<file path="src/rtl/elevator_control.sv">
// Four-floor single-car elevator controller that serves latched calls in sweep (SCAN) order.
// Latency: Moore outputs are registered. A call is acted on at the clock edge that first samples it.
// Backpressure: none. Calls are always accepted and held in pending until served.
// Optional build macro IDLE_HOME_EN: an idle car away from floor 0 returns there after IDLE_HOME_CYCLES.
module elevator_control #(
   parameter int FLOOR_TRAVEL_CYCLES = 2,
   parameter int DOOR_OPEN_CYCLES    = 3,
   parameter int IDLE_HOME_CYCLES    = 16
) (
   input  logic       clk,
   input  logic       reset,
   input  logic [3:0] floor_req,
   input  logic       emergency_stop,
   output logic       move_up,
   output logic       move_down,
   output logic       motor_stop,
   output logic [1:0] current_floor
);

   typedef enum logic [2:0] {S_IDLE, S_UP, S_DOWN, S_DOOR, S_EMERG} state_t;

   localparam int TW = $clog2(FLOOR_TRAVEL_CYCLES + 1);
   localparam int DW = $clog2(DOOR_OPEN_CYCLES + 1);

   state_t          r_state, w_state_nxt;
   logic [1:0]      r_floor, w_floor_nxt, w_arr_floor;
   logic [3:0]      r_pending, w_eff, w_clr;
   logic [TW-1:0]   r_travel, w_travel_nxt;
   logic [DW-1:0]   r_door, w_door_nxt;
   logic            r_last_up, w_last_up_nxt;
   logic            r_up, r_dn, r_stop;
   logic            w_up_nxt, w_dn_nxt, w_stop_nxt;
   logic            w_above, w_below, w_beyond, w_at_limit;
   logic            w_travel_done, w_door_done;
   logic            w_homing, w_home_go;

   // Any call strictly above floor f.
   function automatic logic any_above(input logic [3:0] m, input logic [1:0] f);
      logic r;
      r = 1'b0;
      for (int i = 0; i < 4; i++)
         if (i > int'(f)) r = r | m[i];
      return r;
   endfunction

   // Any call strictly below floor f.
   function automatic logic any_below(input logic [3:0] m, input logic [1:0] f);
      logic r;
      r = 1'b0;
      for (int i = 0; i < 4; i++)
         if (i < int'(f)) r = r | m[i];
      return r;
   endfunction

   // A call is acted on in the same cycle it is sampled.
   assign w_eff         = r_pending | floor_req;
   assign w_above       = any_above(w_eff, r_floor);
   assign w_below       = any_below(w_eff, r_floor);
   assign w_travel_done = (r_travel == TW'(FLOOR_TRAVEL_CYCLES - 1));
   assign w_door_done   = (r_door == DW'(DOOR_OPEN_CYCLES - 1));
   assign w_arr_floor   = (r_state == S_UP) ? r_floor + 2'd1 : r_floor - 2'd1;
   assign w_at_limit    = ((r_state == S_UP) && (r_floor == 2'd3)) ||
                          ((r_state == S_DOWN) && (r_floor == 2'd0));
   // A homing sweep keeps going down even though no call lies below it.
   assign w_beyond      = (r_state == S_UP) ? any_above(w_eff, w_arr_floor)
                        : (any_below(w_eff, w_arr_floor) || (w_homing && (w_arr_floor != 2'd0)));

`ifdef IDLE_HOME_EN
   localparam int HW = $clog2(IDLE_HOME_CYCLES + 1);
   logic [HW-1:0] r_idle_cnt;
   logic          r_homing;
   logic          w_idle_empty;

   assign w_idle_empty = (r_state == S_IDLE) && (w_eff == 4'd0) && (r_floor != 2'd0);
   assign w_home_go    = w_idle_empty && (r_idle_cnt == HW'(IDLE_HOME_CYCLES - 1));
   assign w_homing     = r_homing;

   // Count consecutive empty idle cycles; flag the sweep that homing starts.
   always_ff @(posedge clk or negedge reset) begin
      if (!reset) begin
         r_idle_cnt <= '0;
         r_homing   <= 1'b0;
      end else begin
         r_idle_cnt <= (w_idle_empty && !emergency_stop && !w_home_go) ? r_idle_cnt + HW'(1) : '0;
         if (!emergency_stop && w_home_go) r_homing <= 1'b1;
         else if (w_state_nxt != S_DOWN)   r_homing <= 1'b0;
      end
   end
`else
   // Homing is not built in. The parameter only matters when the feature is present.
   assign w_home_go = (IDLE_HOME_CYCLES < 0);
   assign w_homing  = 1'b0;
`endif

   // State, position, call and timer registers, plus registered motor outputs.
   always_ff @(posedge clk or negedge reset) begin
      if (!reset) begin
         r_state   <= S_IDLE;
         r_floor   <= 2'd0;
         r_pending <= 4'd0;
         r_travel  <= '0;
         r_door    <= '0;
         r_last_up <= 1'b1;
         r_up      <= 1'b0;
         r_dn      <= 1'b0;
         r_stop    <= 1'b1;
      end else begin
         r_state   <= w_state_nxt;
         r_floor   <= w_floor_nxt;
         r_pending <= w_eff & ~w_clr;
         r_travel  <= w_travel_nxt;
         r_door    <= w_door_nxt;
         r_last_up <= w_last_up_nxt;
         r_up      <= w_up_nxt;
         r_dn      <= w_dn_nxt;
         r_stop    <= w_stop_nxt;
      end
   end

   // Dispatch, travel, dwell and emergency decisions.
   always_comb begin
      w_state_nxt   = r_state;
      w_floor_nxt   = r_floor;
      w_clr         = 4'd0;
      w_travel_nxt  = r_travel;
      w_door_nxt    = r_door;
      w_last_up_nxt = r_last_up;
      if (emergency_stop) begin
         w_state_nxt  = S_EMERG;
         w_travel_nxt = '0;
         w_door_nxt   = '0;
      end else begin
         case (r_state)
            S_IDLE: begin
               w_travel_nxt = '0;
               w_door_nxt   = '0;
               if (w_eff[r_floor]) begin
                  w_state_nxt     = S_DOOR;
                  w_clr[r_floor]  = 1'b1;
               end else if (w_above && w_below) begin
                  w_state_nxt = r_last_up ? S_UP : S_DOWN;
               end else if (w_above) begin
                  w_state_nxt   = S_UP;
                  w_last_up_nxt = 1'b1;
               end else if (w_below || w_home_go) begin
                  w_state_nxt   = S_DOWN;
                  w_last_up_nxt = 1'b0;
               end
            end
            S_UP, S_DOWN: begin
               if (w_at_limit) begin
                  w_state_nxt  = S_IDLE;
                  w_travel_nxt = '0;
               end else if (!w_travel_done) begin
                  w_travel_nxt = r_travel + TW'(1);
               end else begin
                  // One floor covered: stop if called here, else keep sweeping.
                  w_travel_nxt  = '0;
                  w_floor_nxt   = w_arr_floor;
                  w_last_up_nxt = (r_state == S_UP);
                  if (w_eff[w_arr_floor]) begin
                     w_state_nxt        = S_DOOR;
                     w_door_nxt         = '0;
                     w_clr[w_arr_floor] = 1'b1;
                  end else if (!w_beyond) begin
                     w_state_nxt = S_IDLE;
                  end
               end
            end
            S_DOOR: begin
               // Calls for the floor we are standing at are absorbed by the open door.
               w_clr[r_floor] = 1'b1;
               if (floor_req[r_floor]) begin
                  w_door_nxt = '0;
               end else if (!w_door_done) begin
                  w_door_nxt = r_door + DW'(1);
               end else begin
                  w_door_nxt   = '0;
                  w_travel_nxt = '0;
                  if (r_last_up ? w_above : w_below) begin
                     w_state_nxt = r_last_up ? S_UP : S_DOWN;
                  end else if (r_last_up ? w_below : w_above) begin
                     w_state_nxt   = r_last_up ? S_DOWN : S_UP;
                     w_last_up_nxt = !r_last_up;
                  end else begin
                     w_state_nxt = S_IDLE;
                  end
               end
            end
            default: begin
               w_state_nxt  = S_IDLE;
               w_travel_nxt = '0;
               w_door_nxt   = '0;
            end
         endcase
      end
   end

   // Motor commands decoded from the next state so that the outputs come straight from registers.
   always_comb begin
      w_up_nxt   = (w_state_nxt == S_UP);
      w_dn_nxt   = (w_state_nxt == S_DOWN);
      w_stop_nxt = !((w_state_nxt == S_UP) || (w_state_nxt == S_DOWN));
   end

   assign move_up       = r_up;
   assign move_down     = r_dn;
   assign motor_stop    = r_stop;
   assign current_floor = r_floor;

endmodule

</file>
<file path="config.mk">
export PLATFORM = ihp-sg13g2
export DESIGN_NAME = elevator_control
export DESIGN_NICKNAME = d
export VERILOG_FILES = /design/src/rtl/elevator_control.sv
export SDC_FILE = /design/constraint.sdc
export NUM_CORES = 1
export LEC_CHECK = 0
export BUFFER_PORTS_ARGS = -buffer_cell sg13g2_buf_4
export CORE_MARGIN = 20
export CORE_UTILIZATION = 50
export DETAILED_ROUTE_END_ITERATION = 8
export PLACE_DENSITY = 0.8
export SLEW_MARGIN = 20
export SYNTH_ARGS = -nofsm -noshare
export SYNTH_HDL_FRONTEND = slang
export SYNTH_SLANG_ARGS = --single-unit
export TNS_END_PERCENT = 5
</file>
<file path="constraint.sdc">
create_clock -name clk -period 3.06 [get_ports clk]
set_clock_uncertainty 0.15 [all_clocks]
set_input_delay 0.153 -clock clk [delete_from_list [all_inputs] [get_ports clk]]
set_output_delay 0.153 -clock clk [all_outputs]
set_load 0.01 [all_outputs]
</file>
<file path="ihp-sg13g2_excerpts/config.mk">
# Some lines of ihp-sg13g2/config.mk
# The design's config.mk overrides what is set with ?=.
export DONT_USE_CELLS += \
sg13g2_lgcp_1 \
sg13g2_sighold \
sg13g2_slgcp_1 \
sg13g2_dfrbp_2
export IO_PLACER_V ?= Metal2
export IO_PLACER_H ?= Metal3
export CORE_MARGIN ?= 17.5
export PLACE_DENSITY ?= 0.65
export MIN_ROUTING_LAYER    ?= Metal2
export MAX_ROUTING_LAYER    ?= Metal5
</file>
<file path="ihp-sg13g2_excerpts/tech.lef">
# Some lines of ihp-sg13g2/lef/sg13g2_tech.lef
LAYER Metal2
  TYPE ROUTING ;
  DIRECTION VERTICAL ;
  PITCH 0.48 ;
  WIDTH 0.20 ;
END Metal2
LAYER Metal3
  TYPE ROUTING ;
  DIRECTION HORIZONTAL ;
  PITCH 0.42 ;
  WIDTH 0.20 ;
END Metal3
LAYER Metal4
  TYPE ROUTING ;
  DIRECTION VERTICAL ;
  PITCH 0.48 ;
  WIDTH 0.20 ;
END Metal4
LAYER Metal5
  TYPE ROUTING ;
  DIRECTION HORIZONTAL ;
  PITCH 0.42 ;
  WIDTH 0.20 ;
END Metal5
# Some lines of ihp-sg13g2/lef/sg13g2_stdcell.lef
SITE CoreSite
  CLASS CORE ;
  SIZE 0.48 BY 3.78 ;
END CoreSite
</file>
<file path="ihp-sg13g2_excerpts/setRC.tcl">
# Some lines of ihp-sg13g2/setRC.tcl
# Resistance in kohm and capacitance in pF, per um of wire. Final timing uses extracted values instead.
set_layer_rc -layer Metal2 -resistance 2.53519E-03 -capacitance 1.69121E-04
set_layer_rc -layer Metal3 -resistance 1.54329E-03 -capacitance 1.82832E-04
set_layer_rc -layer Metal4 -resistance 6.31424E-04 -capacitance 1.66454E-04
set_layer_rc -layer Metal5 -resistance 6.84051E-04 -capacitance 8.57431E-05
set_wire_rc -signal -resistance 2.07259E-03 -capacitance 1.73072E-04
set_wire_rc -clock -resistance 2.48603E-03 -capacitance 1.44812E-04
</file>
<file path="ihp-sg13g2_excerpts/cells.lib">
/* Excerpt of the cell library that the flow read, with its values unchanged. It holds, for a
   selection of cell families, the type with the most instances after synthesis (run 1). Some cells
   of the worst setup path after layout (run 1) are included. Some of that path's arcs have their
   delay table, in full. The other tables are samples, cut to their first index points. Other cells,
   attributes and tables are omitted. */
/* ihp-sg13g2/lib/sg13g2_stdcell_typ_1p20V_25C.lib */
library (sg13g2_stdcell_typ_1p20V_25C) {
  delay_model : table_lookup;
  capacitive_load_unit (1,pf);
  leakage_power_unit : "1pW";
  time_unit : "1ns";
  voltage_unit : "1V";
  nom_temperature : 25;
  nom_voltage : 1.2;
  operating_conditions (sg13g2_stdcell_typ_1p20V_25C) {
    process : 1;
    temperature : 25;
    voltage : 1.2;
  }
  power_lut_template (POWER_7x7ds1) {
    variable_1 : input_transition_time;
    variable_2 : total_output_net_capacitance;
  }
  lu_table_template (TIMING_DELAY_7x7ds1) {
    variable_1 : input_net_transition;
    variable_2 : total_output_net_capacitance;
  }
  power_lut_template (passive_POWER_7x1ds1) {
    variable_1 : input_transition_time;
  }
  cell (sg13g2_a21oi_1) {
    area : 9.072;
    cell_leakage_power : 114.477;
    pin (Y) {
      direction : "output";
      function : "!((A1*A2)+B1)";
    }
    pin (A1) {
      direction : "input";
      capacitance : 0.00301392;
    }
    pin (A2) {
      direction : "input";
      capacitance : 0.00304949;
    }
    pin (B1) {
      direction : "input";
      capacitance : 0.00287829;
    }
  }
  cell (sg13g2_dfrbpq_1) {
    area : 48.9888;
    cell_leakage_power : 510.516;
    pin (Q) {
      direction : "output";
      function : "IQ";
    }
    pin (CLK) {
      direction : "input";
      capacitance : 0.00276968;
      internal_power () {
        rise_power (passive_POWER_7x1ds1) {
          index_1 ("0.0186, 0.0966, 0.174");
          values ( \
            "0.0110468, 0.0106605, 0.0106869" \
          );
        }
      }
    }
    pin (D) {
      direction : "input";
      capacitance : 0.00141962;
    }
    pin (RESET_B) {
      direction : "input";
      capacitance : 0.00508666;
    }
    ff (IQ,IQN) {
      clear : "RESET_B'";
      clocked_on : "CLK";
      next_state : "D";
    }
  }
  cell (sg13g2_nor2_1) {
    area : 7.2576;
    cell_leakage_power : 82.9235;
    pin (Y) {
      direction : "output";
      function : "!(A+B)";
      internal_power () {
        related_pin : "B";
        rise_power (POWER_7x7ds1) {
          index_1 ("0.0186, 0.0966");
          index_2 ("0.001, 0.0234, 0.039");
          values ( \
            "0.00214703, 0.00254861, 0.00255102", \
            "0.00206685, 0.00230515, 0.00233929" \
          );
        }
      }
    }
    pin (A) {
      direction : "input";
      capacitance : 0.00304068;
    }
    pin (B) {
      direction : "input";
      capacitance : 0.00291906;
    }
  }
  cell (sg13g2_nor4_1) {
    area : 10.8864;
    pin (Y) {
      direction : "output";
      function : "!(A+B+C+D)";
      timing () {
        related_pin : "D";
        timing_sense : negative_unate;
        timing_type : combinational;
        cell_rise (TIMING_DELAY_7x7ds1) {
          index_1 ("0.0186, 0.0966, 0.174, 0.3294, 0.6408, 1.263, 2.5074");
          index_2 ("0.001, 0.0234, 0.039, 0.0648, 0.108, 0.18, 0.3");
          values ( \
            "0.0712824, 0.340684, 0.524092, 0.827121, 1.33399, 2.17858, 3.58569", \
            "0.0957404, 0.36616, 0.550425, 0.854404, 1.36177, 2.2068, 3.61504", \
            "0.114737, 0.393262, 0.577371, 0.881373, 1.38924, 2.23396, 3.64324", \
            "0.142229, 0.450934, 0.636209, 0.939482, 1.44672, 2.29249, 3.70033", \
            "0.181979, 0.553765, 0.752806, 1.06226, 1.56895, 2.41377, 3.82111", \
            "0.239627, 0.705366, 0.941185, 1.28362, 1.81035, 2.65385, 4.05714", \
            "0.326447, 0.919395, 1.21411, 1.62979, 2.23262, 3.13332, 4.55137" \
          );
        }
      }
    }
    pin (A) {
      direction : "input";
      capacitance : 0.00298675;
    }
    pin (B) {
      direction : "input";
      capacitance : 0.003003;
    }
    pin (C) {
      direction : "input";
      capacitance : 0.00297233;
    }
    pin (D) {
      direction : "input";
      capacitance : 0.00283259;
    }
  }
  cell (sg13g2_o21ai_1) {
    area : 9.072;
    cell_leakage_power : 126.64;
    pin (Y) {
      direction : "output";
      function : "!((A1+A2)*B1)";
      timing () {
        related_pin : "A1";
        timing_sense : negative_unate;
        timing_type : combinational;
        cell_rise (TIMING_DELAY_7x7ds1) {
          index_1 ("0.0186, 0.0966, 0.174, 0.3294, 0.6408, 1.263, 2.5074");
          index_2 ("0.001, 0.0234, 0.039, 0.0648, 0.108, 0.18, 0.3");
          values ( \
            "0.0668415, 0.223627, 0.330984, 0.508018, 0.804765, 1.29807, 2.12143", \
            "0.0953483, 0.256032, 0.363672, 0.540956, 0.837477, 1.33134, 2.15476", \
            "0.113884, 0.283765, 0.391799, 0.569293, 0.86581, 1.36012, 2.18272", \
            "0.14018, 0.334521, 0.447091, 0.626565, 0.923634, 1.41808, 2.24234", \
            "0.177062, 0.419033, 0.545726, 0.737104, 1.04045, 1.5361, 2.35958", \
            "0.230108, 0.545586, 0.69841, 0.92049, 1.25197, 1.76604, 2.59242", \
            "0.311662, 0.729801, 0.929623, 1.20332, 1.59581, 2.17108, 3.04503" \
          );
        }
      }
    }
    pin (A1) {
      direction : "input";
      capacitance : 0.00337155;
    }
    pin (A2) {
      direction : "input";
      capacitance : 0.0033406;
    }
    pin (B1) {
      direction : "input";
      capacitance : 0.00320963;
    }
  }
  cell (sg13g2_or3_1) {
    area : 12.7008;
    pin (X) {
      direction : "output";
      function : "(A+B+C)";
      timing () {
        related_pin : "B";
        timing_sense : positive_unate;
        timing_type : combinational;
        cell_rise (TIMING_DELAY_7x7ds1) {
          index_1 ("0.0186, 0.0966, 0.174, 0.3294, 0.6408, 1.263, 2.5074");
          index_2 ("0.001, 0.0234, 0.039, 0.0648, 0.108, 0.18, 0.3");
          values ( \
            "0.0619402, 0.128653, 0.172164, 0.243598, 0.363272, 0.562185, 0.893444", \
            "0.100845, 0.168181, 0.211721, 0.283231, 0.402853, 0.602032, 0.933461", \
            "0.126526, 0.195142, 0.23864, 0.310164, 0.429851, 0.628781, 0.960133", \
            "0.163857, 0.234807, 0.278529, 0.349822, 0.469597, 0.668609, 0.99984", \
            "0.215214, 0.293916, 0.336869, 0.407926, 0.527219, 0.72569, 1.05838", \
            "0.282335, 0.375686, 0.420568, 0.491051, 0.610327, 0.807465, 1.13818", \
            "0.368748, 0.485311, 0.533065, 0.603755, 0.722969, 0.921257, 1.25198" \
          );
        }
      }
    }
    pin (A) {
      direction : "input";
      capacitance : 0.00259423;
    }
    pin (B) {
      direction : "input";
      capacitance : 0.00252763;
    }
    pin (C) {
      direction : "input";
      capacitance : 0.00240308;
    }
  }
}
</file>
### Word level (Yosys, flattened, before mapping)

Cells that the tools add are included.

| word-level totals | value |
|---|---|
| flip-flop bits (word level) | 17 |
| output and inout bits | 5 |

| cells by class | value |
|---|---|
| add/sub/neg operators | 4 |
| $lt $le $gt $ge | 16 |
| equality and inequality tests | 22 |
| mux-type cells | 72 |
| bitwise operators | 13 |
| reductions and logical operators | 17 |

Operators by type and width:

| cell | count |
|---|---|
| $mux W3 | 11 |
| $mux W2 | 16 |
| $mux W1 | 30 |
| $mux W4 | 5 |
| $ne A3 B3 Y1 const B | 6 |
| $ne A2 B2 Y1 const B | 8 |
| $pmux W4 S3 | 1 |
| $reduce_and A11 Y1 | 1 |
| $eq A3 B2 Y1 const B | 3 |
| $pmux W3 S3 | 1 |
| $gt A2 B2 Y1 const A | 4 |
| $lt A1 B2 Y1 const A | 4 |
| $or A1 B1 Y1 | 8 |
| $pmux W2 S2 | 2 |
| $add A2 B1 Y2 const B | 3 |
| $bmux W1 S2 | 3 |
| $eq A3 B1 Y1 const B | 2 |
| $lt A2 B3 Y1 const B | 2 |
| $logic_and A1 B1 Y1 | 5 |
| $and A4 B4 Y4 | 1 |
| $demux W1 S2 | 2 |
| $eq A2 B2 Y1 const B | 2 |
| $ge A2 B1 Y1 const B | 2 |
| $gt A1 B2 Y1 const A | 2 |
| other kinds (16) | 20 |

### Depth between registers and ports, before layout

Gate-level depths: netlist (run 1).

| logic depth | value |
|---|---|
| depth in word-level cells | 18 |
| depth in mapped cells | 9 |
| depth with buffers taken out | 7 |

### Worst setup path after synthesis (run 1)

No wires, ideal clock.

| timing | value |
|---|---|
| kind | register to register |
| start | reg r_floor[1] (netlist: current_floor[1]) |
| end | reg r_stop (netlist: motor_stop) |
| arrival time | 1,215 ps |
| path slack | 1,572 ps |
| cell stages (with the launch flop) | 9 |
| buffers on the path | 2 |
| path through | dfrbpq_1 -> buf_4 -> buf_2 -> mux4_1 -> and2_1 -> or4_1 -> a221oi_1 -> xnor2_1 -> nor2_1 |

| on the way | value |
|---|---|
| cells in the longest elaborated chain, start to end | 18 |
| elaborated cells between the ends (all ways) | 68 |
| those cells by class | add/sub (2); order compare (12); eq/ne (3); mux (36); bitwise (8); reduce/logical (7) |

Ends and longest elaborated chain:

| element | RTL line | RTL |
|---|---|---|
| start: declaration | 26 | `logic [1:0] r_floor, w_floor_nxt, w_arr_floor;` |
| start signal: assignment | 109 | `r_floor <= w_floor_nxt;` |
| $sub A2 B1 Y2 / $add A2 B1 Y2 (equally long branches) | 61 | `assign w_arr_floor = (r_state == S_UP) ? r_floor + 2'd1 : r_floor - 2'd1;` |
| $mux W2 | 61 |  |
| $lt A1 B2 Y1 / $gt A1 B2 Y1 (equally long branches) | 51, 42 |  |
| $mux W1, on equally long branches | 51, 42 |  |
| $or A1 B1 Y1, on equally long branches | 51, 42 |  |
| $mux W1, on equally long branches | 51, 42 |  |
| $or A1 B1 Y1, on equally long branches | 51, 42 |  |
| $mux W1, on equally long branches | 51, 42 |  |
| [2 not listed] | -- |  |
| $mux W3 | 161 | `if (w_eff[w_arr_floor]) begin` |
| $mux W3 | 154 | `end else if (!w_travel_done) begin` |
| $mux W3 | 151 | `if (w_at_limit) begin` |
| $pmux W3 S3 (*) | 133 | `case (r_state)` |
| $mux W3 (*) | 128 | `if (emergency_stop) begin` |
| $eq A3 B1 Y1 / $eq A3 B2 Y1 (equally long branches) | 203 | `w_stop_nxt = !((w_state_nxt == S_UP) \|\| (w_state_nxt == S_DOWN));` |
| $logic_or A1 B1 Y1 (*) | 203 |  |
| $logic_not A1 Y1 (*) | 203 |  |
| end signal: assignment | 116 | `r_stop <= w_stop_nxt;` |
| end: declaration | 31 | `logic r_up, r_dn, r_stop;` |

Mark *: on every way between the ends. The rest lies on a longest branch, timed or not. The select of a mux whose other input is x is not followed.
A chain may end at the register's enable or synchronous reset.

### Worst setup path in the final report (run 1)

| timing | value |
|---|---|
| start | reg r_floor[1] (netlist: current_floor[1]) |
| end | reg r_door[1] |

| on the way | value |
|---|---|
| cells in the longest elaborated chain, start to end | 6 |
| elaborated cells between the ends (all ways) | 18 |
| those cells by class | add/sub (2); eq/ne (3); mux (8); reduce/logical (5) |

Ends and longest elaborated chain:

| element | RTL line | RTL |
|---|---|---|
| $sub A2 B1 Y2 / $add A2 B1 Y2 (equally long branches) | 61 |  |
| $mux W2 | 61 |  |
| $bmux W1 S2 | 161 |  |
| $mux W1 (implied by the code) | 161 |  |
| $ne A3 B3 Y1 (no source line) | -- |  |
| $reduce_and A3 Y1 (no source line) | -- |  |
| end signal: assignment | 112 | `r_door <= w_door_nxt;` |
| end: declaration | 29 | `logic [DW-1:0] r_door, w_door_nxt;` |

Several ways; a longest one is shown, not always the timed one. The select of a mux whose other input is x is not followed.

### Cells and area after synthesis (run 1), for the excerpt's cell types

Cells by type:

| cell | count | area of all instances (um^2) |
|---|---|---|
| nor2_1 | 22 | 159.7 |
| dfrbpq_1 | 17 | 832.8 |
| o21ai_1 | 17 | 154.2 |
| a21oi_1 | 16 | 145.2 |
| nor4_1 | 4 | 43.5 |
| or3_1 | 2 | 25.4 |
| other types (28) | 97 | 1,054.1 |
| all cells | 175 | 2,414.9 |

### Worst setup path after layout (run 1), arc by arc

Loads are pin plus wire capacitance. Wire resistance can move a delay away from a plain table lookup.

| launch | value |
|---|---|
| kind | register to register |
| launch clock arrival | 0.1852 ns |

Arc by arc:

| cell | timing arc | transitions | input wire delay (ns) | slew at the input (ns) | load capacitance (pF) | cell delay (ns) |
|---|---|---|---|---|---|---|
| dfrbpq_1 | CLK->Q | rise->rise | 0.0000 | 0.0629 | 0.0321 | 0.2674 |
| buf_1 | A->X | rise->rise | 0.0002 | 0.1357 | 0.0324 | 0.1851 |
| buf_1 | A->X | rise->rise | 0.0003 | 0.1380 | 0.0333 | 0.1883 |
| xnor2_1 | B->Y | rise->fall | 0.0004 | 0.1418 | 0.0084 | 0.1147 |
| nor4_1 | D->Y | fall->rise | 0.0000 | 0.0802 | 0.0174 | 0.2885 |
| or3_1 | B->X | rise->rise | 0.0004 | 0.3397 | 0.0111 | 0.1976 |
| a21oi_2 | A2->Y | rise->fall | 0.0000 | 0.0609 | 0.0254 | 0.1101 |
| o21ai_1 | A1->Y | fall->rise | 0.0004 | 0.1069 | 0.0040 | 0.1191 |
| nor2b_1 | B_N->Y | rise->rise | 0.0000 | 0.0807 | 0.0079 | 0.1389 |
| a21o_1 | A2->X | rise->rise | 0.0001 | 0.0934 | 0.0026 | 0.1216 |

| end of the path | value |
|---|---|
| arrival time | 1.9183 ns |
| data required time | 2.9767 ns |
| path slack | 1.0584 ns |

==> run summary, run 1 <==
status - complete, no violations
Worst slew margin - 86.5%
layout cell share with drive strength beyond 1 - 12.0%
DR vias - 1,387
Final Max Slew Viols - 0
Slowest cell on crit path - nor4_1
Hold Path Depth - 3
Crit. End Element - flop
CP max FO - 8
synthesized area - 2410 sq um
hold path start - floor_req[2]
initial core utilization - 54.4%
Synthesis Warnings - 1
WHS Endpoint - r_pending[2]$_DFF_PN0_
CTS tree - built
Final ANT Viol Nets - 0
Remaining DRCs - 0
net count after synthesis - 182
Crit Reg-Reg Endpoint - r_door[1]$_DFFE_PN0P_
final setup vio count - 0
io pins - 12
CP Class - flop to flop
core box area - 4440 sq um
drt wl/cell - 24.0 um
Req. time, crit path - 2.98 ns
Finished Layout Cells - 200
Tmin final - 2.00 ns
Max clock buf depth - 2
most used cell, CP - buf_1
grt total ovfl - 0
Worst setup SP type - flop
Pwr Total - 0.000766 W
cells on worst reg2reg path - 9
launching point of the worst reg2reg path - current_floor[1]$_DFFE_PN0P_
WP data arrival - 1.92 ns
RSZ-0062 raised after global routing - false
Port Buffer Count - 11
largest net degree at the start of global routing - 9
Leak Pwr - 119 nW
Slew @ Worst Pin - 0.340 ns
number of global-route vias before repair - 1,354
Worst Hold Class - input port to flop
cells after synthesis - 175
Worst path top cell family by delay - simple AND/OR/NAND/NOR gates
Die X - 109 um
largest vdd supply drop - 2.26 mV
dpl cells - 190
initial antenna violation count - 0
CP bufs+invs - 2
Layout area overhead - 9.92%
max-cap violations - 0
H-tree levels - 2
pwr dens - 289 nW/um^2
vias per cell - 6.94
first-pass GRT wire length - 8060 um
Yosys cell types - 34
ant diodes - 0
n_taps - 0
row count - 17
clock sink total - 17
DIE AREA - 12,000 sq um
total iterations of the first detailed-routing run - 4
Fin Setup TNS - 0 ns
post-cts sizing count - 0
Detailed Route Iter0 Violations - 150
drt total wl - 4810 um
RePlAce Congestion - 0.473
r2r setup slk - 1.06 ns
Nets - 206
worst skew pair latency - 0.19 ns
TritonCTS buffer count - 5
Die Y - 109 um
Crit path largest cell delay - 0.29 ns
Highest Clock Rate - 500 MHz
Yosys reg bits - 17
Cell Chain, Critical Path - buf_1 > buf_1 > xnor2_1 > nor4_1 > or3_1 > a21oi_2 > o21ai_1 > nor2b_1 > a21o_1
synthesized area per cell - 13.8 sq um
GR Util All Layers - 5.87%
max-fanout violation count - 0
period utilization - 65.4%
Root Driver - buf_2
sequential fraction of the synthesis area - 34.5%
clk slew on worst S/H paths - 0.06 ns
final hold violations - 0
post-DP HPWL - 3860 um
Min Hold Slack - 0.0528 ns
==> metrics by stage <==
stage               instance area, sq um  setup WS [ns]  util (%)
global route                        2650          0.933      59.8
floorplan                           2410           1.57         -
global placement                    2560           1.29      57.6
CTS                                 2650           1.09      59.8
detailed placement                  2560           1.14      57.6
finish                              2650           1.06      59.8
==> cell usage in the layout (no fill, tap or decap), drive strengths merged <==
master	count
buf	30
nor2	23
o21ai	17
dfrbpq	17
a21oi	17
nand2	14
nor3	13
inv	10
mux2	7
and2	6
nand3	6
or2	6
a221oi	5
nor4	4
nor2b	4
xnor2	3
nand4	3
a22oi	3
or3	3
nand2b	2
a21o	2
dlygate4sd3	2
mux4	1
xor2	1
or4	1
==> state kept, by name, indices dropped and copies added, names as in the netlist <==
name and flops:
r_last_up 1, move_down 1, motor_stop 1, r_state 3, r_pending 4, r_door 2
move_up 1, current_floor 2, r_travel 2
==> worst register-to-register path, stage by stage (launching register included) <==
cell and delay (ns):
dfrbpq_1 0.27, buf_1 0.19, buf_1 0.19, xnor2_1 0.12, nor4_1 0.29, or3_1 0.20, a21oi_2 0.11, o21ai_1 0.12
nor2b_1 0.14, a21o_1 0.12
==> synth_stat cells <==
cell	number	area, sq um
or2_2	1	10.9
o21ai_1	17	154
a21oi_1	16	145
nor2_1	22	160
a22oi_1	3	32.5
nand4_1	3	32.7
or2_1	5	45.4
nor3_1	11	99.8
nor2_2	1	10.9
buf_4	3	43.5
a21o_1	2	25.4
a221oi_1	5	72.6
mux4_1	1	38.1
xnor2_1	3	43.5
inv_1	7	38.1
nor2b_2	1	12.7
buf_1	3	21.8
nand3_1	6	54.4
xor2_1	1	14.5
nor3_2	2	32.7
or4_1	1	14.5
buf_8	1	23.6
nand2_1	14	102
a21oi_2	1	14.5
nand2b_1	2	18.1
nor4_1	4	43.5
nor2b_1	3	27.2
mux2_1	6	109
buf_2	3	27.2
dfrbpq_1	17	833
or3_1	2	25.4
or3_2	1	14.5
mux2_2	1	20.0
and2_1	6	54.4
==> cell type report <==
class,instances,area (sq um)
multi-input combinational,141,1430
inverter,7,38.1
fill,264,1790
timing repair buffer,27,294
clock buffer,5,45.4
sequential,17,833
clock inverter,3,16.3
==> how the worst max path moves through the flow <==
stage,startpoint,to,slack (ns),cells past startpoint
2_1_floorplan,current_floor[1]$_DFFE_PN0P_,motor_stop$_DFF_PN1_,1.57,8
3_3_place_gp,current_floor[1]$_DFFE_PN0P_,r_door[1]$_DFFE_PN0P_,1.29,9
3_5_place_dp,current_floor[1]$_DFFE_PN0P_,r_door[1]$_DFFE_PN0P_,1.14,9
4_1_cts,current_floor[1]$_DFFE_PN0P_,r_door[1]$_DFFE_PN0P_,1.09,9
5_1_grt,current_floor[1]$_DFFE_PN0P_,r_door[1]$_DFFE_PN0P_,0.93,9
6_report,current_floor[1]$_DFFE_PN0P_,r_door[1]$_DFFE_PN0P_,1.06,9
==> power by group <==
part	total, W	internal [W]	switching, W
Sequential	0.000375	0.000348	0.0000270
Combinational	0.000303	0.000135	0.000168
Clock	0.0000885	0.0000355	0.0000529
==> cells by family after synthesis <==
kind of cell / after synthesis / share of synthesized area (%)
simple gates: 85 / 31.4
buf+inv: 17 / 6.39
compound gates: 44 / 18.4
mux: 8 / 6.91
xor+xnor: 4 / 2.40
flops: 17 / 34.5
==> layer usage <==
metal	wire, um	share of wire, %	vias up	track usage [%]
Metal3	2120	44	75	9.43
Metal2	2230	46	623	14.4
Metal5	38	0.79	-	0
Metal4	422	8.8	4	0.318
Metal1	-	-	685	-
==> what timing repair did <==
action	CTS	global route
setup buffers	0	0
hold endpoints to repair	5	0
hold buffers	2	0
Note: power is estimated with default switching activity, not from simulation.
==> inputs of run 2 (changes only) <==
--- a/config.mk
+++ b/config.mk
@@ -9,7 +9,7 @@
 export CORE_MARGIN = 20
 export CORE_UTILIZATION = 50
 export DETAILED_ROUTE_END_ITERATION = 8
-export PLACE_DENSITY = 0.8
+export PLACE_DENSITY = 0.83
 export SLEW_MARGIN = 20
 export SYNTH_ARGS = -nofsm -noshare
 export SYNTH_HDL_FRONTEND = slang
==> constraint.sdc (replaced) <==
create_clock -name clk -period 1.74 [get_ports clk]
set_clock_uncertainty 0.15 [all_clocks]
set_input_delay 0.087 -clock clk [delete_from_list [all_inputs] [get_ports clk]]
set_output_delay 0.087 -clock clk [all_outputs]
set_load 0.01 [all_outputs]
==> run summary, run 2 (synthesis gave the netlist of run 1 again) <==
status - complete, no violations
hold path start - floor_req[0]
vias per cell - 6.80 (-2.0%)
biggest regs - r_pending (4), r_state (3)
Max clock buf depth - 2 (unchanged)
DR vias - 1,441 (+3.9%)
CP max FO - 4 (-4)
grt total ovfl - 0 (unchanged)
Detailed Route Iter0 Violations - 186 (+24%)
Fin Setup TNS - 0 ns (unchanged)
RePlAce Congestion - 0.477 (+0.85%)
clk slew on worst S/H paths - 0.06 ns (about the same)
Worst Hold Class - input port to flop
Layout area overhead - 15.7%
worst skew pair latency - 0.20 ns (about the same)
Nets - 218 (+5.8%)
drt total wl - 5070 um (+5.5%)
total iterations of the first detailed-routing run - 4 (unchanged)
Leak Pwr - 118 nW (-0.81%)
Metal2 usage - 15.8% (+1.4 points)
Highest Clock Rate - 596 MHz
Largest Register - r_pending
drt wl/cell - 23.9 um (-0.46%)
post-DP HPWL - 4020 um (+4.2%)
Crit. End Element - flop
largest vdd supply drop - 7.20 mV (+220%)
io pins - 12 (unchanged)
commonest non-fill, non-tap cell in the layout - nor2_1
max-fanout violation count - 0 (unchanged)
max-cap violations - 0 (unchanged)
Hold Path Depth - 3 (unchanged)
fin area - 2790 sq um (+5.3%)
initial antenna violation count - 0 (unchanged)
Metal4 usage - 0% (-0.32 points)
Metal3 GRT Util - 9.52% (+0.089 points)
RSZ-0062 raised after global routing - false
Worst slew margin - 87.4% (+0.97 points)
Root Driver - buf_2
Req. time, crit path - 1.67 ns (-1.31 ns)
WHS Endpoint - r_pending[0]$_DFF_PN0_
GR Util All Layers - 6.13% (+0.26 points)
DIE AREA - 12,000 sq um (unchanged)
Die Y - 109 um (unchanged)
Crit Reg-Reg Endpoint - move_up$_DFF_PN0_
Slew @ Worst Pin - 0.316 ns (-0.0242 ns)
final setup vio count - 0 (unchanged)
CTS tree - built
Final Max Slew Viols - 0 (unchanged)
area post-placement - 2620 sq um (+2.4%)
launching point of the worst reg2reg path - r_state[0]$_DFF_PN0_
first-pass GRT wire length - 8320 um (+3.1%)
WP data arrival - 1.61 ns (-0.31 ns)
Die X - 109 um (unchanged)
Final ANT Viol Nets - 0 (unchanged)
pwr dens - 503 nW/um^2 (+74%)
initial core utilization - 54.4% (unchanged)
final core occ - 62.9% (+3.1 points)
largest net degree at the start of global routing - 9 (unchanged)
core box area - 4440 sq um (unchanged)
CP Class - input port to flop
number of global-route vias before repair - 1,367 (+0.96%)
Port Buffer Count - 11 (unchanged)
layout cell share with drive strength beyond 1 - 14.2% (+2.2 points)
Tmin final - 1.68 ns
TritonCTS buffer count - 5 (unchanged)
Worst setup SP type - input port
ant diodes - 0 (unchanged)
clock sink total - 17 (unchanged)
final hold violations - 0 (unchanged)
period utilization - 96.4%
n_taps - 0 (unchanged)
H-tree levels - 2 (unchanged)
row count - 17 (unchanged)
cells on worst reg2reg path - 8 (-1)
r2r setup slk - 0.10 ns (-0.96 ns)
Most Used Layer, Global Route - Metal2
commonest cells after routing, fill and taps aside - 22 x nor2_1, 21 x buf_1, 17 x o21ai_1
max reg flops - 4 (unchanged)
Remaining DRCs - 0 (unchanged)
[run 2: cell count changes in the layout (fill, tap and decap cells not counted)]
cell           previous run  this run
buf_1                    14        21
buf_2                     5         7
buf_8                     0         2
and2_1                    6         5
and2_2                    0         1
buf_4                    11        10
dfrbpq_1                 17        16
dfrbpq_2                  0         1
dlygate4sd2_1             0         1
dlygate4sd3_1             2         3
nor2b_1                   3         2
nor2b_2                   1         2
[run 2: stage by stage]
step	std cells	hold WS [ns]	setup WS, ns	total power (W)
3_3_place_gp	196	0.122	0.130	0.00121
5_1_grt	212	0.0331	0.00116	0.00149
3_5_place_dp	196	0.121	0.0966	0.00122
2_1_floorplan	175	-0.0308	0.252	0.00107
4_1_cts	208	0.0265	0.0215	0.00138
6_report	212	0.0385	0.0622	0.00141
[run 2: metal layers]
metal / wire length [um] / vias up / part of all wire [%]
Metal1: - / 705 / -
Metal2: 2400 / 644 / 47
Metal3: 2250 / 92 / 44
Metal4: 422 / 0 / 8.3
Metal5: 0 / - / 0
[run 2: worst max-delay path by stage]
| stage | endpoint | slack [ns] | depth (start not counted) | start |
|---|---|---|---|---|
| 6_report | motor_stop$_DFF_PN1_ | 0.06 | 9 | floor_req[1] |
| 5_1_grt | r_door[1]$_DFFE_PN0P_ | 0.001 | 10 | current_floor[0]$_DFFE_PN0P_ |
| 4_1_cts | motor_stop$_DFF_PN1_ | 0.02 | 9 | floor_req[2] |
| 3_5_place_dp | motor_stop$_DFF_PN1_ | 0.1 | 7 | current_floor[1]$_DFFE_PN0P_ |
| 3_3_place_gp | motor_stop$_DFF_PN1_ | 0.13 | 7 | current_floor[1]$_DFFE_PN0P_ |
| 2_1_floorplan | motor_stop$_DFF_PN1_ | 0.25 | 8 | current_floor[1]$_DFFE_PN0P_ |
[run 2: worst max-delay path, cell delays in order]
cell and delay [ns]:
dlygate4sd3_1 0.37, buf_4 0.09, or2_1 0.11, mux4_1 0.21, and2_2 0.11, or4_1 0.21
a221oi_1 0.23, xnor2_1 0.14, nor2_1 0.05
[run 2: cell type report]
type / count / area (sq um)
sequential: 17 / 835
timing repair buffer: 39 / 426
inverter: 7 / 38.1
clock buffer: 5 / 45.4
clock inverter: 3 / 16.3
multi-input combinational: 141 / 1430
fill: 234 / 1650
[run 2: report_power, final]
group          switching [W]  total (W)  internal [W]
logic               0.000320   0.000595      0.000275
clock network      0.0000953   0.000158     0.0000623
registers          0.0000404   0.000654      0.000613
total               0.000456    0.00141      0.000950
[run 2: timing repair]
action,in CTS,in global routing
endpoints found under the hold margin,6,0
setup buffers,0,4
hold buffers,4,0
endpoints found under the setup margin,0,3
resized for setup,0,6
==> inputs of run 3 (changes only) <==
--- a/config.mk
+++ b/config.mk
@@ -7,9 +7,10 @@
 export LEC_CHECK = 0
 export BUFFER_PORTS_ARGS = -buffer_cell sg13g2_buf_4
 export CORE_MARGIN = 20
-export CORE_UTILIZATION = 50
+export CORE_UTILIZATION = 54
 export DETAILED_ROUTE_END_ITERATION = 8
-export PLACE_DENSITY = 0.83
+export GPL_TIMING_DRIVEN = 0
+export PLACE_DENSITY = 0.88
 export SLEW_MARGIN = 20
 export SYNTH_ARGS = -nofsm -noshare
 export SYNTH_HDL_FRONTEND = slang
==> run summary, run 3 (synthesis gave the netlist of run 1 again) <==
launching point of the worst reg2reg path - r_state[0]$_DFF_PN0_
Port Buffer Count - 11 (unchanged)
Crit Reg-Reg Endpoint - r_pending[1]$_DFF_PN0_
layout cell share with drive strength beyond 1 - 22.8% (+8.6 points)
Slew @ Worst Pin - 0.346 ns (+0.0307 ns)
total iterations of the first detailed-routing run - 4 (unchanged)
Gate power share - 46.2% (+3.9 points)
Remaining DRCs - 0 (unchanged)
Max clock buf depth - 2 (unchanged)
period utilization - 101% (+4.5 points)
H-tree levels - 2 (unchanged)
row count - 16 (-1)
final hold violations - 0 (unchanged)
CP Class - flop to flop
final setup vio count - 2 (+2)
initial antenna violation count - 0 (unchanged)
Highest Clock Rate - 570 MHz (-4.4%)
io pins - 12 (unchanged)
Req. time, crit path - 1.66 ns (about the same)
Sw Ratio - 32.9% (+0.53 points)
Largest Register - r_pending
Leak Pwr - 88.7 nW (-25%)
P_sw - 0.000494 W (+8.4%)
top routing layer used - Metal4
WP data arrival - 1.68 ns (+0.07 ns)
Worst path top cell family by delay - simple AND/OR/NAND/NOR gates
Worst setup SP type - flop
Final ANT Viol Nets - 0 (unchanged)
post-DP HPWL - 4220 um (+4.9%)
worst skew pair latency - 0.19 ns (about the same)
DIE AREA - 11,400 sq um (-4.7%)
Metal2 wire length - 2640 um (+10%)
GR Util All Layers - 7.16% (+1.0 points)
TritonCTS buffer count - 5 (unchanged)
final setup margin - -0.0155 ns (-0.0777 ns)
cells on worst reg2reg path - 9 (+1)
drt total wl - 5760 um (+14%)
biggest regs - r_pending (4), r_state (3)
commonest non-fill, non-tap cell in the layout - nor2_1
Die X - 107 um (-2.4%)
Crit. End Element - flop
Worst Hold Class - input port to flop
ant diodes - 0 (unchanged)
core box area - 4010 sq um (-9.8%)
max-cap violations - 0 (unchanged)
Metal3 Wirelength - 2340 um (+3.7%)
Nets - 221 (+1.4%)
largest vdd supply drop - 4.25 mV (-41%)
Worst slew margin - 86.2% (-1.2 points)
largest net degree at the start of global routing - 9 (unchanged)
CP max FO - 8 (+4)
clock sink total - 17 (unchanged)
P_int - 0.00101 W (+5.9%)
first-pass GRT wire length - 8910 um (+7.2%)
pwr dens - 516 nW/um^2 (+2.5%)
initial core utilization - 60.3% (+5.9 points)
Final Max Slew Viols - 0 (unchanged)
failing checks - negative setup slack
CTS tree - built
n_taps - 0 (unchanged)
DR vias - 1,538 (+6.7%)
drt wl/cell - 26.8 um (+12%)
CP bufs+invs - 3 (+1)
clk slew on worst S/H paths - 0.06 ns (about the same)
max-fanout violation count - 0 (unchanged)
Die Y - 107 um (-2.4%)
r2r setup slk - -0.02 ns (-0.12 ns)
final core occ - 72.6% (+9.7 points)
Root Driver - buf_2
hold path start - floor_req[0]
Crit path largest cell delay - 0.32 ns (-0.05 ns)
area post-placement - 2650 sq um (+1.2%)
Tmin final - 1.76 ns (+0.0777 ns)
grt total ovfl - 0 (unchanged)
max reg flops - 4 (unchanged)
Hold Path Depth - 3 (unchanged)
number of global-route vias before repair - 1,423 (+4.1%)
sequential fraction of design power - 43.3% (-3.2 points)
WHS Endpoint - r_pending[0]$_DFF_PN0_
vias per cell - 7.15 (+5.2%)
Detailed Route Iter0 Violations - 174 (-6.5%)
commonest cells after routing, fill and taps aside - 21 x nor2_1, 17 x buf_4, 17 x o21ai_1
Slowest cell on crit path - nor4_1
status - finished with violations
Cell Chain, Critical Path - inv_1 > nor4_1 > o21ai_1 > buf_1 > a21oi_2 > buf_2 > nand3_1 > a21oi_1 > nor2_1
Metal4 routed wirelength - 786 um (+86%)
fin area - 2910 sq um (+4.1%)
Layout area overhead - 20.4%
Clock power frac - 10.5% (-0.7 points)
RePlAce Congestion - 0.473 (-0.96%)
==> run 3: cell types whose count changed in the layout (fill, tap and decap cells not counted), moves of 3 or more <==
| cell | change |
|---|---|
| buf_1 | -9 |
| a21oi_2 | +3 |
| a21oi_1 | -3 |
| buf_2 | +5 |
| buf_4 | +7 |
==> run 3: how the worst max path moves through the flow <==
stage	depth (start not counted)	startpoint	to
after global routing	10	current_floor[1]$_DFFE_PN0P_	r_pending[1]$_DFF_PN0_
after detailed placement	10	current_floor[1]$_DFFE_PN0P_	r_last_up$_DFFE_PN1P_
final	9	r_state[0]$_DFF_PN0_	r_pending[1]$_DFF_PN0_
after global placement	8	current_floor[1]$_DFFE_PN0P_	motor_stop$_DFF_PN1_
after CTS	11	r_state[1]$_DFF_PN0_	motor_stop$_DFF_PN1_
after floorplan	8	current_floor[1]$_DFFE_PN0P_	motor_stop$_DFF_PN1_
==> run 3: per-layer routing <==
layer   global-route usage (%)  vias up
Metal2                    19.5      691
Metal5                       0        -
Metal3                    9.82      132
Metal4                   0.697        0
Metal1                       -      715
==> run 3: repair_timing <==
action | in CTS | in global routing
endpoints found under the setup margin | 6 | 12
setup buffers | 1 | 6
gates resized for setup | 4 | 20
hold buffers | 3 | 0
pin swaps | 2 | 5
endpoints found under the hold margin | 5 | 0
==> run 3: power groups by stage <==
stage | Clock, W | Combinational, W | Sequential, W
floorplan | 0 | 0.000416 | 0.000651
global placement | 0 | 0.000549 | 0.000650
detailed placement | 0 | 0.000589 | 0.000655
CTS | 0.000159 | 0.000609 | 0.000645
global route | 0.000179 | 0.000750 | 0.000652
finish | 0.000157 | 0.000694 | 0.000649
==> run 3: final cells by class <==
class                      count  area [sq um]
buffer                        10           118
clock buffer                   5          45.4
clock inverter                 3          16.3
fill                         186          1100
inverter                       7          38.1
multi-input combinational    141          1460
sequential                    17           836
timing repair buffer          32           397
==> run 3: worst reg2reg max path, stage delays in order (launching register included) <==
cell,delay [ns]
dfrbpq_1,0.28
inv_1,0.11
nor4_1,0.32
o21ai_1,0.18
buf_1,0.12
a21oi_2,0.10
buf_2,0.11
nand3_1,0.08
a21oi_1,0.12
nor2_1,0.07
==> run 3: stage by stage <==
stage / setup WS (ns) / TNS (ns) / instances / power [W] / hold slack (ns)
after floorplan: 0.252 / 0 / 175 / 0.00107 / -0.0308
after global placement: 0.151 / 0 / 186 / 0.00120 / 0.0459
after detailed placement: -0.0992 / -0.276 / 197 / 0.00124 / 0.0490
after CTS: -0.00588 / -0.00588 / 209 / 0.00141 / 0.0297
after global routing: -0.114 / -0.623 / 215 / 0.00158 / 0.0494
final: -0.0155 / -0.0203 / 215 / 0.00150 / 0.0521
